<file path="src/rtl/keypad_scan_debounce.sv">
// Row-scanning keypad decoder with press/release debounce, chord rejection and key history.
// Optional macro KEYPAD_HEX_MAP_EN maps 4x4 key positions onto the printed keypad legend.
module keypad_scan_debounce #(
  parameter int ROWS            = 4,
  parameter int COLS            = 4,
  parameter int SETTLE_CYCLES   = 2,
  parameter int DEBOUNCE_CYCLES = 16,
  parameter int NUM_DIGITS      = 2,
  localparam int KW = (ROWS * COLS > 1) ? $clog2(ROWS * COLS) : 1
) (
  input  logic                     clk,
  input  logic                     reset,
  input  logic [COLS-1:0]          col_sync,
  output logic [ROWS-1:0]          r_sel,
  output logic                     key_valid,
  output logic [KW-1:0]            key_code,
  output logic                     key_held,
  output logic [NUM_DIGITS*KW-1:0] digits
);

  localparam int RW   = $clog2(ROWS);
  localparam int CIW  = (COLS > 1) ? $clog2(COLS) : 1;
  localparam int MAXC = (SETTLE_CYCLES > DEBOUNCE_CYCLES) ? SETTLE_CYCLES : DEBOUNCE_CYCLES;
  localparam int CW   = $clog2(MAXC + 1);

  localparam logic [CW-1:0] SETTLE_LAST = CW'(SETTLE_CYCLES - 1);
  localparam logic [CW-1:0] DB_LAST     = CW'(DEBOUNCE_CYCLES - 1);
  localparam logic [RW-1:0] ROW_LAST    = RW'(ROWS - 1);

  typedef enum logic [2:0] {
    SCAN       = 3'd0,
    DEBOUNCE   = 3'd1,
    PRESSED    = 3'd2,
    HOLD       = 3'd3,
    RELEASE_DB = 3'd4
  } state_t;

  state_t                  state_reg, state_next;
  logic [RW-1:0]           row_reg, row_next;
  logic [CW-1:0]           cnt_reg, cnt_next;
  logic [COLS-1:0]         pat_reg, pat_next;
  logic [KW-1:0]           code_reg, code_next;
  logic                    held_reg, held_next;
  logic [NUM_DIGITS*KW-1:0] digits_reg, digits_next;

  logic [CW-1:0]  cnt_inc;
  logic [RW-1:0]  row_inc;
  logic [CIW-1:0] col_idx;
  logic           one_hot;
  logic [KW-1:0]  raw_code;
  logic [KW-1:0]  new_code;

`ifdef KEYPAD_HEX_MAP_EN
  if (ROWS != 4 || COLS != 4) begin : g_bad_geometry
    $error("KEYPAD_HEX_MAP_EN needs a 4x4 keypad");
  end

  function automatic logic [KW-1:0] hex_legend(input logic [KW-1:0] idx);
    logic [3:0] v;
    case (idx)
      4'd0:    v = 4'h1;
      4'd1:    v = 4'h2;
      4'd2:    v = 4'h3;
      4'd3:    v = 4'hA;
      4'd4:    v = 4'h4;
      4'd5:    v = 4'h5;
      4'd6:    v = 4'h6;
      4'd7:    v = 4'hB;
      4'd8:    v = 4'h7;
      4'd9:    v = 4'h8;
      4'd10:   v = 4'h9;
      4'd11:   v = 4'hC;
      4'd12:   v = 4'hF;
      4'd13:   v = 4'h0;
      4'd14:   v = 4'hE;
      default: v = 4'hD;
    endcase
    return KW'(v);
  endfunction
`endif

  // Row drive is one-cold: only the scanned row is pulled low.
  for (genvar gi = 0; gi < ROWS; gi++) begin : g_row_drive
    assign r_sel[gi] = (row_reg != RW'(gi));
  end

  assign key_valid = (state_reg == PRESSED);
  assign key_code  = code_reg;
  assign key_held  = held_reg;
  assign digits    = digits_reg;

  assign cnt_inc = (cnt_reg == {CW{1'b1}}) ? cnt_reg : cnt_reg + CW'(1);
  assign row_inc = (row_reg >= ROW_LAST) ? '0 : row_reg + RW'(1);
  assign one_hot = (pat_reg != '0) && ((pat_reg & (pat_reg - COLS'(1))) == '0);

  always_comb begin
    col_idx = '0;
    for (int i = 0; i < COLS; i++) begin
      if (pat_reg[i]) col_idx = CIW'(i);
    end
  end

  assign raw_code = KW'(int'(row_reg) * COLS + int'(col_idx));
`ifdef KEYPAD_HEX_MAP_EN
  assign new_code = hex_legend(raw_code);
`else
  assign new_code = raw_code;
`endif

  always_comb begin
    state_next  = state_reg;
    row_next    = row_reg;
    cnt_next    = cnt_reg;
    pat_next    = pat_reg;
    code_next   = code_reg;
    held_next   = held_reg;
    digits_next = digits_reg;
    case (state_reg)
      SCAN: begin
        if (cnt_reg >= SETTLE_LAST) begin
          if (col_sync == '0) begin
            row_next = row_inc;
            cnt_next = '0;
          end else begin
            pat_next   = col_sync;
            cnt_next   = CW'(1);
            state_next = DEBOUNCE;
          end
        end else begin
          cnt_next = cnt_inc;
        end
      end
      DEBOUNCE: begin
        if (col_sync == '0) begin
          row_next   = row_inc;
          cnt_next   = '0;
          state_next = SCAN;
        end else if (col_sync != pat_reg) begin
          pat_next = col_sync;
          cnt_next = CW'(1);
        end else if (cnt_reg >= DB_LAST) begin
          cnt_next = '0;
          // Code and history are committed on entry so they are valid alongside key_valid.
          if (one_hot) begin
            state_next  = PRESSED;
            code_next   = new_code;
            held_next   = 1'b1;
            for (int i = NUM_DIGITS - 1; i > 0; i--) begin
              digits_next[i*KW +: KW] = digits_reg[(i-1)*KW +: KW];
            end
            digits_next[KW-1:0] = new_code;
          end else begin
            state_next = HOLD;
          end
        end else begin
          cnt_next = cnt_inc;
        end
      end
      PRESSED: begin
        state_next = HOLD;
      end
      HOLD: begin
        if (col_sync == '0) begin
          state_next = RELEASE_DB;
          cnt_next   = CW'(1);
        end
      end
      RELEASE_DB: begin
        if (col_sync != '0) begin
          state_next = HOLD;
          cnt_next   = '0;
        end else if (cnt_reg >= DB_LAST) begin
          held_next  = 1'b0;
          row_next   = row_inc;
          cnt_next   = '0;
          state_next = SCAN;
        end else begin
          cnt_next = cnt_inc;
        end
      end
      default: begin
        state_next = SCAN;
        row_next   = '0;
        cnt_next   = '0;
      end
    endcase
  end

  always_ff @(posedge clk) begin
    if (reset) begin
      state_reg  <= SCAN;
      row_reg    <= '0;
      cnt_reg    <= '0;
      pat_reg    <= '0;
      code_reg   <= '0;
      held_reg   <= 1'b0;
      digits_reg <= '0;
    end else begin
      state_reg  <= state_next;
      row_reg    <= row_next;
      cnt_reg    <= cnt_next;
      pat_reg    <= pat_next;
      code_reg   <= code_next;
      held_reg   <= held_next;
      digits_reg <= digits_next;
    end
  end

endmodule

</file>
<file path="config.mk">
export PLATFORM = asap7
export DESIGN_NAME = keypad_scan_debounce
export DESIGN_NICKNAME = d
export VERILOG_FILES = /design/src/rtl/keypad_scan_debounce.sv
export SDC_FILE = /design/constraint.sdc
export NUM_CORES = 1
export LEC_CHECK = 0
export BUFFER_PORTS_ARGS = -buffer_cell BUFx2_ASAP7_75t_R
export CORE_UTILIZATION = 35
export CORNER = TC
export DETAILED_ROUTE_END_ITERATION = 10
export SKIP_CTS_REPAIR_TIMING = 1
export SYNTH_ARGS = -nofsm -noshare
export SYNTH_HDL_FRONTEND = slang
export SYNTH_SLANG_ARGS = --single-unit
</file>
<file path="constraint.sdc">
# times in ps, capacitances in fF
create_clock -name clk -period 300 [get_ports clk]
set_clock_uncertainty 5 [all_clocks]
set_input_delay 15 -clock clk [delete_from_list [all_inputs] [get_ports clk]]
set_output_delay 15 -clock clk [all_outputs]
set_load 1 [all_outputs]
</file>
==> run metrics, run 1 <==
status=complete, no violations; Critical Path RT=347 ps; r2r startpoint=pat_reg[3]; Worst Path Arrival=about 330 ps; Initial Util=0.362; Avg WL per Cell=approximately 1.4 microns; worst slew pin tran=82.2 ps; Peak VDD IR=roughly 3400 uV; MaxCap Viol Count=0; Syn Inst Count=~180; Final min period=281 ps; slowest library cell on the worst path=DFFHQNx1; final setup TNS=0 ps; crit-path cells=XNOR2x1, OR5x1, AO31x2, OR4x1, OA211x2; clock-pin slew on the worst setup and hold paths=42 ps; top cell type's share of synthesized area=0.304; Clock Path Buffers=2; Layout Cells excl Fill=267; Setup violations, final=0; via/cell ratio=6.05; clock root buffer=BUFx2; Cell variety after synth=30; Die W=9.77 microns; die area=95.4 sq um; Port Buffers=23; antenna viol nets, final=0; Hold WC Path Type=input pin to register; hold path start=reset; largest net degree at the start of global routing=14; GP Congestion=0.521; final hold violation count=0; remaining global-route overflow=0; Leak=23.0 nW; Peak Freq=3560 MHz; crit path launch type=register; CP Capture Type=register; P&R area growth vs syn=19.7%; Largest register FFs=5; Slew Viols, Final=0; Crit Path Max Fanout=9; vias in the first global route=between 1k and 1.5k; final cycle utilization of the critical path=0.936; first-pass GRT wire length=639 microns; Post-Synthesis Mean Instance Area=0.118 sq um; Final nets=218; CP bufs+invs=0; mapped cell area=roughly 21 sq um; routed via count=between 1.5k and 2k; post-synthesis sequential area ratio=0.304; critical path type=register to register; Synth warnings=1; worst rel slew slack=0.743; Sink Count=22; final wirelength=around 380 microns; P per Cell Area=~15000 mW/mm^2; Top delay family on crit path=simple AND/OR/NAND/NOR gates; Syn Nets=185; unrepaired setup endpoints after global routing=false; I/O pin count=24; DRT iter0 DRCs=41; Inserted Clock Buffers=3; Row Count=28; number of synthesized register bits=22; Synth area leader=DFFHQNx1; Area contributors post-synth=DFFHQNx1 (30%), OA211x2 (8.3%), OR3x1 (6.2%); pre-CTS worst setup slack=19.8 ps; # DRC=0; ratio of cells with drive above 1 in the final layout=0.408; First-pass DRT Iterations=4; Max stage delay on crit path=between 80 and 90 ps; core area=58.4 sq um; Post-Place Cells=about 260; Setup WS post-layout=approximately 19 ps; htree depth=1; hpwl dp=around 300 microns; die span in y=around 10 microns; Reg2Reg Setup Slack=about 19 ps; CP startpoint=pat_reg[3]; GRT Resource Usage Total=0.0496; antenna diode count=0; CTS tree=done; Worst-Skew Late Latency=49 ps
==> stage by stage <==
stage	area [sq um]	total power, mW	hold WS, ps	utilization
floorplan	21.1	0.325	6.47	-
finish	25.3	0.387	6.05	0.433
global placement	24.5	0.350	37.9	0.420
detailed placement	24.5	0.349	37.5	0.420
CTS	24.8	0.387	-25.4	0.425
global route	25.3	0.401	5.14	0.433
==> kinds of logic (layout without fill, tap and decap cells) <==
group | count (synthesis) | count (layout) | share of synthesized area
buf+inv | 41 | 73 | 0.106
flops | 22 | 22 | 0.304
compound gates | 41 | 41 | 0.230
xor+xnor | 9 | 9 | 0.0704
simple gates | 66 | 66 | 0.289
==> worst paths after layout <==
path	cells after the start	endpoint
min reg2reg	2	key_held
max	5	key_code[1]
min	4	state_reg[0]
max reg2reg	5	key_code[1]
==> power by group <==
part / internal [mW] / switching (mW)
clock: 0.0118 / 0.0281
combinational: 0.112 / 0.102
sequential: 0.110 / 0.0228
==> layer usage <==
metal	up-vias	wire, microns	GRT usage
M1	685	-	-
M2	844	170	0.113
M3	72	184	0.0994
M4	15	19	0.0148
M5	0	8	0.0123
M6	0	0	0
M7	-	0	0
==> layout make-up <==
class,count,area [sq um]
Clock buffer,3,0.219
Timing Repair Buffer,43,3.34
Inverter,26,1.14
Multi-Input combinational cell,116,12.5
Sequential cell,22,6.42
Fill cell,304,33.1
Clock inverter,1,0.0729
Tap cell,56,1.63
==> placed cells by master (no fill, tap or decap), types with 2 or more instances in the layout <==
cell	netlist	final
OA211x2	15	15
AO221x1	2	2
NAND2x1	11	11
XNOR2x2	2	2
AO32x1	3	3
OR2x2	3	3
OA21x2	6	6
DFFHQNx1	22	22
INVx1	26	26
XNOR2x1	3	3
AND4x1	3	3
OAI22x1	3	3
BUFx3	1	14
OAI21x1	3	3
AND2x2	6	6
AND3x1	11	11
NOR2x1	5	5
OR3x1	15	15
OR4x1	7	7
AO21x1	6	6
XOR2x2	4	4
BUFx2	14	32
==> worst min-delay path: cells and delay by family <==
| family | cells | cell delay [ps] |
|---|---|---|
| buffers and inverters | 2 | 37 |
| AO/OA/AOI/OAI | 1 | 15 |
| AND/OR/NAND/NOR | 1 | 14 |
==> cells in the mapped netlist <==
| cell type | instances |
|---|---|
| AND2x2 | 6 |
| AND3x1 | 11 |
| AND4x1 | 3 |
| AND4x2 | 1 |
| AND5x1 | 1 |
| AO21x1 | 6 |
| AO221x1 | 2 |
| AO22x1 | 1 |
| AO31x2 | 1 |
| AO32x1 | 3 |
| AOI211x1 | 1 |
| BUFx2 | 14 |
| BUFx3 | 1 |
| DFFHQNx1 | 22 |
| INVx1 | 26 |
| NAND2x1 | 11 |
| NOR2x1 | 5 |
| NOR3x1 | 1 |
| OA211x2 | 15 |
| OA21x2 | 6 |
| OAI21x1 | 3 |
| OAI22x1 | 3 |
| OR2x2 | 3 |
| OR3x1 | 15 |
| OR4x1 | 7 |
| OR4x2 | 1 |
| OR5x1 | 1 |
| XNOR2x1 | 3 |
| XNOR2x2 | 2 |
| XOR2x2 | 4 |
No activity file was read; power rests on OpenSTA's default activity.
==> run 2: changes to the inputs <==
- CORE_ASPECT_RATIO: default -> 1.5
==> run 2 against run 1 <==
Compared with the run above:
- largest cell class unchanged
- first-iteration DRC count grew 44%
- core utilization is 1.7 points higher
- non-clock buffer count up 3
- sequential cell count did not move
- combinational power grew 4%
- routed wire length rose by 6.5%
- worst hold slack lost 1.9 ps
- sequential power about the same
- count of clock-buffer cells in the layout is the same
- critical path type unchanged
==> run metrics, run 2 (synthesis results as in run 1) <==
final cycle utilization of the critical path=0.936 (about the same); Crit Path Max Fanout=9 (unchanged); # DRC=0 (unchanged); worst rel slew slack=0.768 (was 0.743); Inserted Clock Buffers=3 (unchanged); final wirelength=407 microns (was 382 microns); Die W=8.34 microns (was 9.77 microns); unrepaired setup endpoints after global routing=false (unchanged); Setup WS post-layout=19.3 ps (was 19.1 ps); Leak=23.4 nW (was 23.0 nW); Final min period=281 ps (about the same); Peak VDD IR=2810 uV (was 3440 uV); clock-pin slew on the worst setup and hold paths=45 ps (was 42 ps); die area=96.0 sq um (was 95.4 sq um); clock root buffer=BUFx2 (unchanged); CTS tree=done (unchanged); Reg2Reg Depth=5 (unchanged); Slew Viols, Final=0 (unchanged); WP depth=5 (unchanged); Initial Util=0.367 (was 0.362); Final nets=221 (was 218); overall power=394 uW (was 387 uW); Max stage delay on crit path=89 ps (was 84 ps); GP Congestion=0.505 (was 0.521); P per Cell Area=15200 mW/mm^2 (was 15300 mW/mm^2); routed via count=1655 (was 1616); I/O pin count=24 (unchanged); final hold violation count=0 (unchanged); status=complete, no violations (unchanged); global routing's busiest layer=M3 (was M2); CP startpoint=pat_reg[1] (was pat_reg[3]); Internal Pwr Total=238 uW (was 234 uW); crit-path cells=XNOR2x2, OR3x1, AO31x2, OR4x1, OA211x2 (was XNOR2x1, OR5x1, AO31x2, OR4x1, OA211x2); post-route cell area=25.9 sq um (was 25.3 sq um); Hold WC Path Type=input pin to register (unchanged); GRT M3 Usage=0.119 (was 0.0994); Top delay family on crit path=flip-flops (was simple AND/OR/NAND/NOR gates); MaxCap Viol Count=0 (unchanged); hpwl dp=324 microns (was 301 microns); hold path start=reset (unchanged); Global Route M4 Usage=0.0150 (was 0.0148); commonest non-fill, non-tap cell in the layout=BUFx2 (unchanged); Placed Area=25.2 sq um (was 24.5 sq um); Largest register FFs=5 (unchanged); M2 Usage GRT=0.101 (was 0.113); worst hold slack=4.18 ps (was 6.05 ps); switch share=0.396 (about the same); antenna diode count=0 (unchanged); Port Buffers=23 (unchanged); remaining global-route overflow=0 (unchanged); Worst-Skew Late Latency=52 ps (was 49 ps); largest net degree at the start of global routing=19 (was 14); Clock Path Buffers=2 (unchanged); Row Count=34 (was 28); core area=57.5 sq um (was 58.4 sq um); Avg WL per Cell=1.44 microns (was 1.43 microns); first-pass GRT wire length=669 microns (was 639 microns); Clock power frac=0.106 (was 0.103); sw power=156 uW (was 153 uW); antenna viol nets, final=0 (unchanged); via/cell ratio=5.87 (was 6.05); pre-CTS worst setup slack=18.8 ps (was 19.8 ps); commonest cells after routing, fill and taps aside=BUFx2 (32), INVx1 (26), DFFHQNx1 (22) (unchanged); Comb power frac=0.563 (was 0.554); htree depth=1 (unchanged); crit path launch type=register (unchanged); Sink Count=22 (unchanged); vias in the first global route=1591 (was 1439); Critical Path RT=353 ps (was 347 ps); r2r startpoint=pat_reg[1] (was pat_reg[3]); P&R area growth vs syn=22.6% (was 19.7%); CP bufs+invs=0 (unchanged); worst slew pin tran=74.3 ps (was 82.2 ps); GRT Resource Usage Total=0.0530 (was 0.0496); die span in y=11.5 microns (was 9.77 microns); Worst Path Arrival=334 ps (was 328 ps); Hold Path Depth=4 (unchanged); Peak Freq=3560 MHz (about the same); slowest library cell on the worst path=DFFHQNx1 (unchanged); DRT iter0 DRCs=59 (was 41); CP Capture Type=register (unchanged); First-pass DRT Iterations=3 (was 4); Setup violations, final=0 (unchanged); critical path type=register to register (unchanged); Seq pwr share=0.331 (was 0.343); final setup TNS=0 ps (unchanged); ratio of cells with drive above 1 in the final layout=0.416 (was 0.408); Reg2Reg Setup Slack=19 ps (about the same)
-- run 2: changes by cell type in the layout (fill, tap and decap cells not counted) --
| cell | previous run | this run |
|---|---|---|
| BUFx3 | 14 | 17 |
-- run 2: final timing paths --
path	to
min	cnt_reg[3]
max reg2reg	key_code[1]
max	key_code[1]
min reg2reg	key_held
-- run 2: per-stage QoR --
step           cells   util
2_1_floorplan    179      -
3_3_place_gp     272  0.437
3_5_place_dp     272  0.437
4_1_cts          276  0.442
5_1_grt          282  0.450
6_report         282  0.450
-- run 2: layout make-up --
| class | instances | area (sq um) |
|---|---|---|
| Fill cell | 322 | 31.6 |
| Multi-Input combinational cell | 116 | 12.5 |
| Sequential cell | 22 | 6.42 |
| Timing Repair Buffer | 46 | 3.60 |
| Tap cell | 68 | 1.98 |
| Inverter | 26 | 1.14 |
| Clock buffer | 3 | 0.219 |
| Clock inverter | 1 | 0.0729 |
-- run 2: tightest hold or removal path: stages --
cell and delay [ps]:
BUFx2 13, BUFx2 24, OR4x1 19, OAI22x1 8
-- run 2: power by group through the flow --
stage | sequential, mW | combinational (mW) | clock, mW
after floorplan | 0.124 | 0.201 | 0
after detailed placement | 0.135 | 0.220 | 0
final | 0.130 | 0.222 | 0.0416
after CTS | 0.131 | 0.221 | 0.0425
after global placement | 0.135 | 0.220 | 0
after global routing | 0.132 | 0.233 | 0.0441
-- run 2: per-layer routing --
| layer | wire length [microns] | share of wire |
|---|---|---|
| M2 | 149 | 0.37 |
| M6 | 0 | 0 |
| M3 | 216 | 0.53 |
| M4 | 27 | 0.066 |
| M7 | 0 | 0 |
| M5 | 14 | 0.034 |
==> run 3: changes to the inputs <==
- SETUP_SLACK_MARGIN: default -> 20.0
==> run 3 against run 2 <==
Compared with the run above:
- clock power fell by 10%
- count of clock-buffer cells in the layout is the same
- via count increased by 0.60%
- worst setup slack better by 7.2 ps
- combinational power grew 3%
- worst hold slack gained 3.3 ps
- first-iteration DRC count is 42% lower
- routed wire length is 1.7% higher
- global-route usage increased by 0.12 points
- core utilization rose by 0.18 points
- cell count stayed put
- critical path type unchanged
- largest cell class unchanged
==> run metrics, run 3 (synthesis results as in run 1) <==
commonest cells after routing, fill and taps aside=BUFx2 (32), INVx1 (26), DFFHQNx1 (20) (was BUFx2 (32), INVx1 (26), DFFHQNx1 (22)); sw power=154 uW (was 156 uW); CP Capture Type=register (unchanged); Final min period=273 ps (was 281 ps); First-pass DRT Iterations=3 (unchanged); Sink Count=22 (unchanged); GRT Resource Usage Total=0.0542 (was 0.0530); M3 WL post-DR=217 microns (was 216 microns); worst rel slew slack=0.759 (was 0.768); Worst Path Arrival=322 ps (was 334 ps); Max stage delay on crit path=83 ps (was 89 ps); clock root buffer=BUFx2 (unchanged); Critical Path RT=348 ps (was 353 ps); hpwl dp=322 microns (was 324 microns); Largest register FFs=5 (unchanged); final hold violation count=0 (unchanged); Peak Freq=3660 MHz (was 3560 MHz); Peak VDD IR=2750 uV (was 2810 uV); antenna diode count=0 (unchanged); Die W=8.34 microns (unchanged); GP Congestion=0.499 (was 0.505); Clock power frac=0.095 (was 0.106); Max Used Layer=M5 (unchanged); Slew Viols, Final=0 (unchanged); pre-CTS worst setup slack=19.4 ps (was 18.8 ps); switch share=0.390 (was 0.396); worst slew pin tran=77.2 ps (was 74.3 ps); Setup violations, final=0 (unchanged); Worst-Skew Late Latency=49 ps (was 52 ps); vias in the first global route=1524 (was 1591); routed via count=1665 (was 1655); unrepaired setup endpoints after global routing=false (unchanged); die area=96.0 sq um (unchanged); slowest library cell on the worst path=DFFHQNx2 (was DFFHQNx1); crit path launch type=register (unchanged); first-pass GRT wire length=676 microns (was 669 microns); Setup WS post-layout=26.6 ps (was 19.3 ps); status=complete, no violations (unchanged); DRT iter0 DRCs=34 (was 59); ratio of cells with drive above 1 in the final layout=0.425 (was 0.416); CP bufs+invs=0 (unchanged); Reg2Reg Setup Slack=27 ps (was 19 ps); Comb power frac=0.576 (was 0.563); hold worst-path end=cnt_reg[3] (unchanged); Inserted Clock Buffers=3 (unchanged); commonest non-fill, non-tap cell in the layout=BUFx2 (unchanged); remaining global-route overflow=0 (unchanged); Internal Pwr Total=241 uW (was 238 uW); crit-path cells=XNOR2x1, OR5x1, AO31x2, OR4x1, OA211x2 (was XNOR2x2, OR3x1, AO31x2, OR4x1, OA211x2); via/cell ratio=5.90 (was 5.87); Hold Path Depth=4 (unchanged); worst reg2reg endpoint=key_code[1] (unchanged); htree depth=1 (unchanged); Hold WC Path Type=input pin to register (unchanged); final wirelength=414 microns (was 407 microns); CP startpoint=pat_reg[1] (unchanged); final cycle utilization of the critical path=0.911 (was 0.936); r2r startpoint=pat_reg[1] (unchanged); Reg2Reg Depth=5 (unchanged); Avg WL per Cell=1.47 microns (was 1.44 microns); Initial Util=0.367 (unchanged); core area=57.5 sq um (unchanged); Clock Path Buffers=2 (unchanged); MaxCap Viol Count=0 (unchanged); P per Cell Area=15200 mW/mm^2 (about the same); antenna viol nets, final=0 (unchanged); wl on M2=151 microns (was 149 microns); Row Count=34 (unchanged); CTS tree=done (unchanged); Fill cells=326 (was 322); clock-pin slew on the worst setup and hold paths=39 ps (was 45 ps); I/O pin count=24 (unchanged); Leak=23.7 nW (was 23.4 nW); Crit Path Max Fanout=9 (unchanged); Seq pwr share=0.330 (was 0.331); final setup TNS=0 ps (unchanged); Top delay family on crit path=simple AND/OR/NAND/NOR gates (was flip-flops); hold path start=reset (unchanged); critical path type=register to register (unchanged); P&R area growth vs syn=23.1% (was 22.6%); Final nets=222 (was 221); die span in y=11.5 microns (unchanged); routed length on M4=29 microns (was 27 microns); largest net degree at the start of global routing=12 (was 19); Port Buffers=23 (unchanged); # DRC=0 (unchanged); worst hold slack=7.43 ps (was 4.18 ps)
## run 3: cell count changes in the layout (fill, tap and decap cells not counted)
cell and delta:
DFFHQNx2 +2, DFFHQNx1 -2, BUFx6f +1, INVx3 -1
## run 3: power by group through the flow
stage                     Sequential [mW]  Clock [mW]  Combinational, mW
final                               0.130      0.0374              0.228
after floorplan                     0.124           0              0.201
after global routing                0.132      0.0405              0.238
after detailed placement            0.135           0              0.219
after CTS                           0.131      0.0381              0.221
after global placement              0.135           0              0.220
## run 3: cell type report
| type | instances | area, sq um | share of cell area |
|---|---|---|---|
| Clock buffer | 3 | 0.219 | 0.00842 |
| Inverter | 26 | 1.14 | 0.0438 |
| Multi-Input combinational cell | 116 | 12.5 | 0.479 |
| Sequential cell | 22 | 6.44 | 0.248 |
| Tap cell | 68 | 1.98 | 0.0763 |
| Timing Repair Buffer | 47 | 3.75 | 0.144 |
## run 3: worst max-delay path by stage
stage	endpoint	slack [ps]	depth (start not counted)
after floorplan	key_code[1]	5	5
after global placement	key_code[1]	22	5
after detailed placement	key_code[1]	19	5
after CTS	digits[3]	17	5
after global routing	key_code[1]	21	5
final	key_code[1]	27	5
## run 3: through the flow
step | std cells | total power, mW | area, sq um | util
finish | 282 | 0.396 | 26.0 | 0.452
global route | 282 | 0.411 | 26.0 | 0.452
CTS | 275 | 0.389 | 25.4 | 0.441
detailed placement | 272 | 0.354 | 25.2 | 0.437
global placement | 272 | 0.355 | 25.2 | 0.437
floorplan | 179 | 0.325 | 21.1 | -
## run 3: tightest hold or removal path, stage by stage
cell and delay, ps:
BUFx2 13, BUFx2 24, OR4x1 19, OAI22x1 8
## run 3: metal layers
layer,GRT usage,vias to the layer above
M7,0,-
M6,0,0
M5,0.0204,0
M4,0.0154,15
M3,0.117,69
M2,0.109,891
M1,-,690
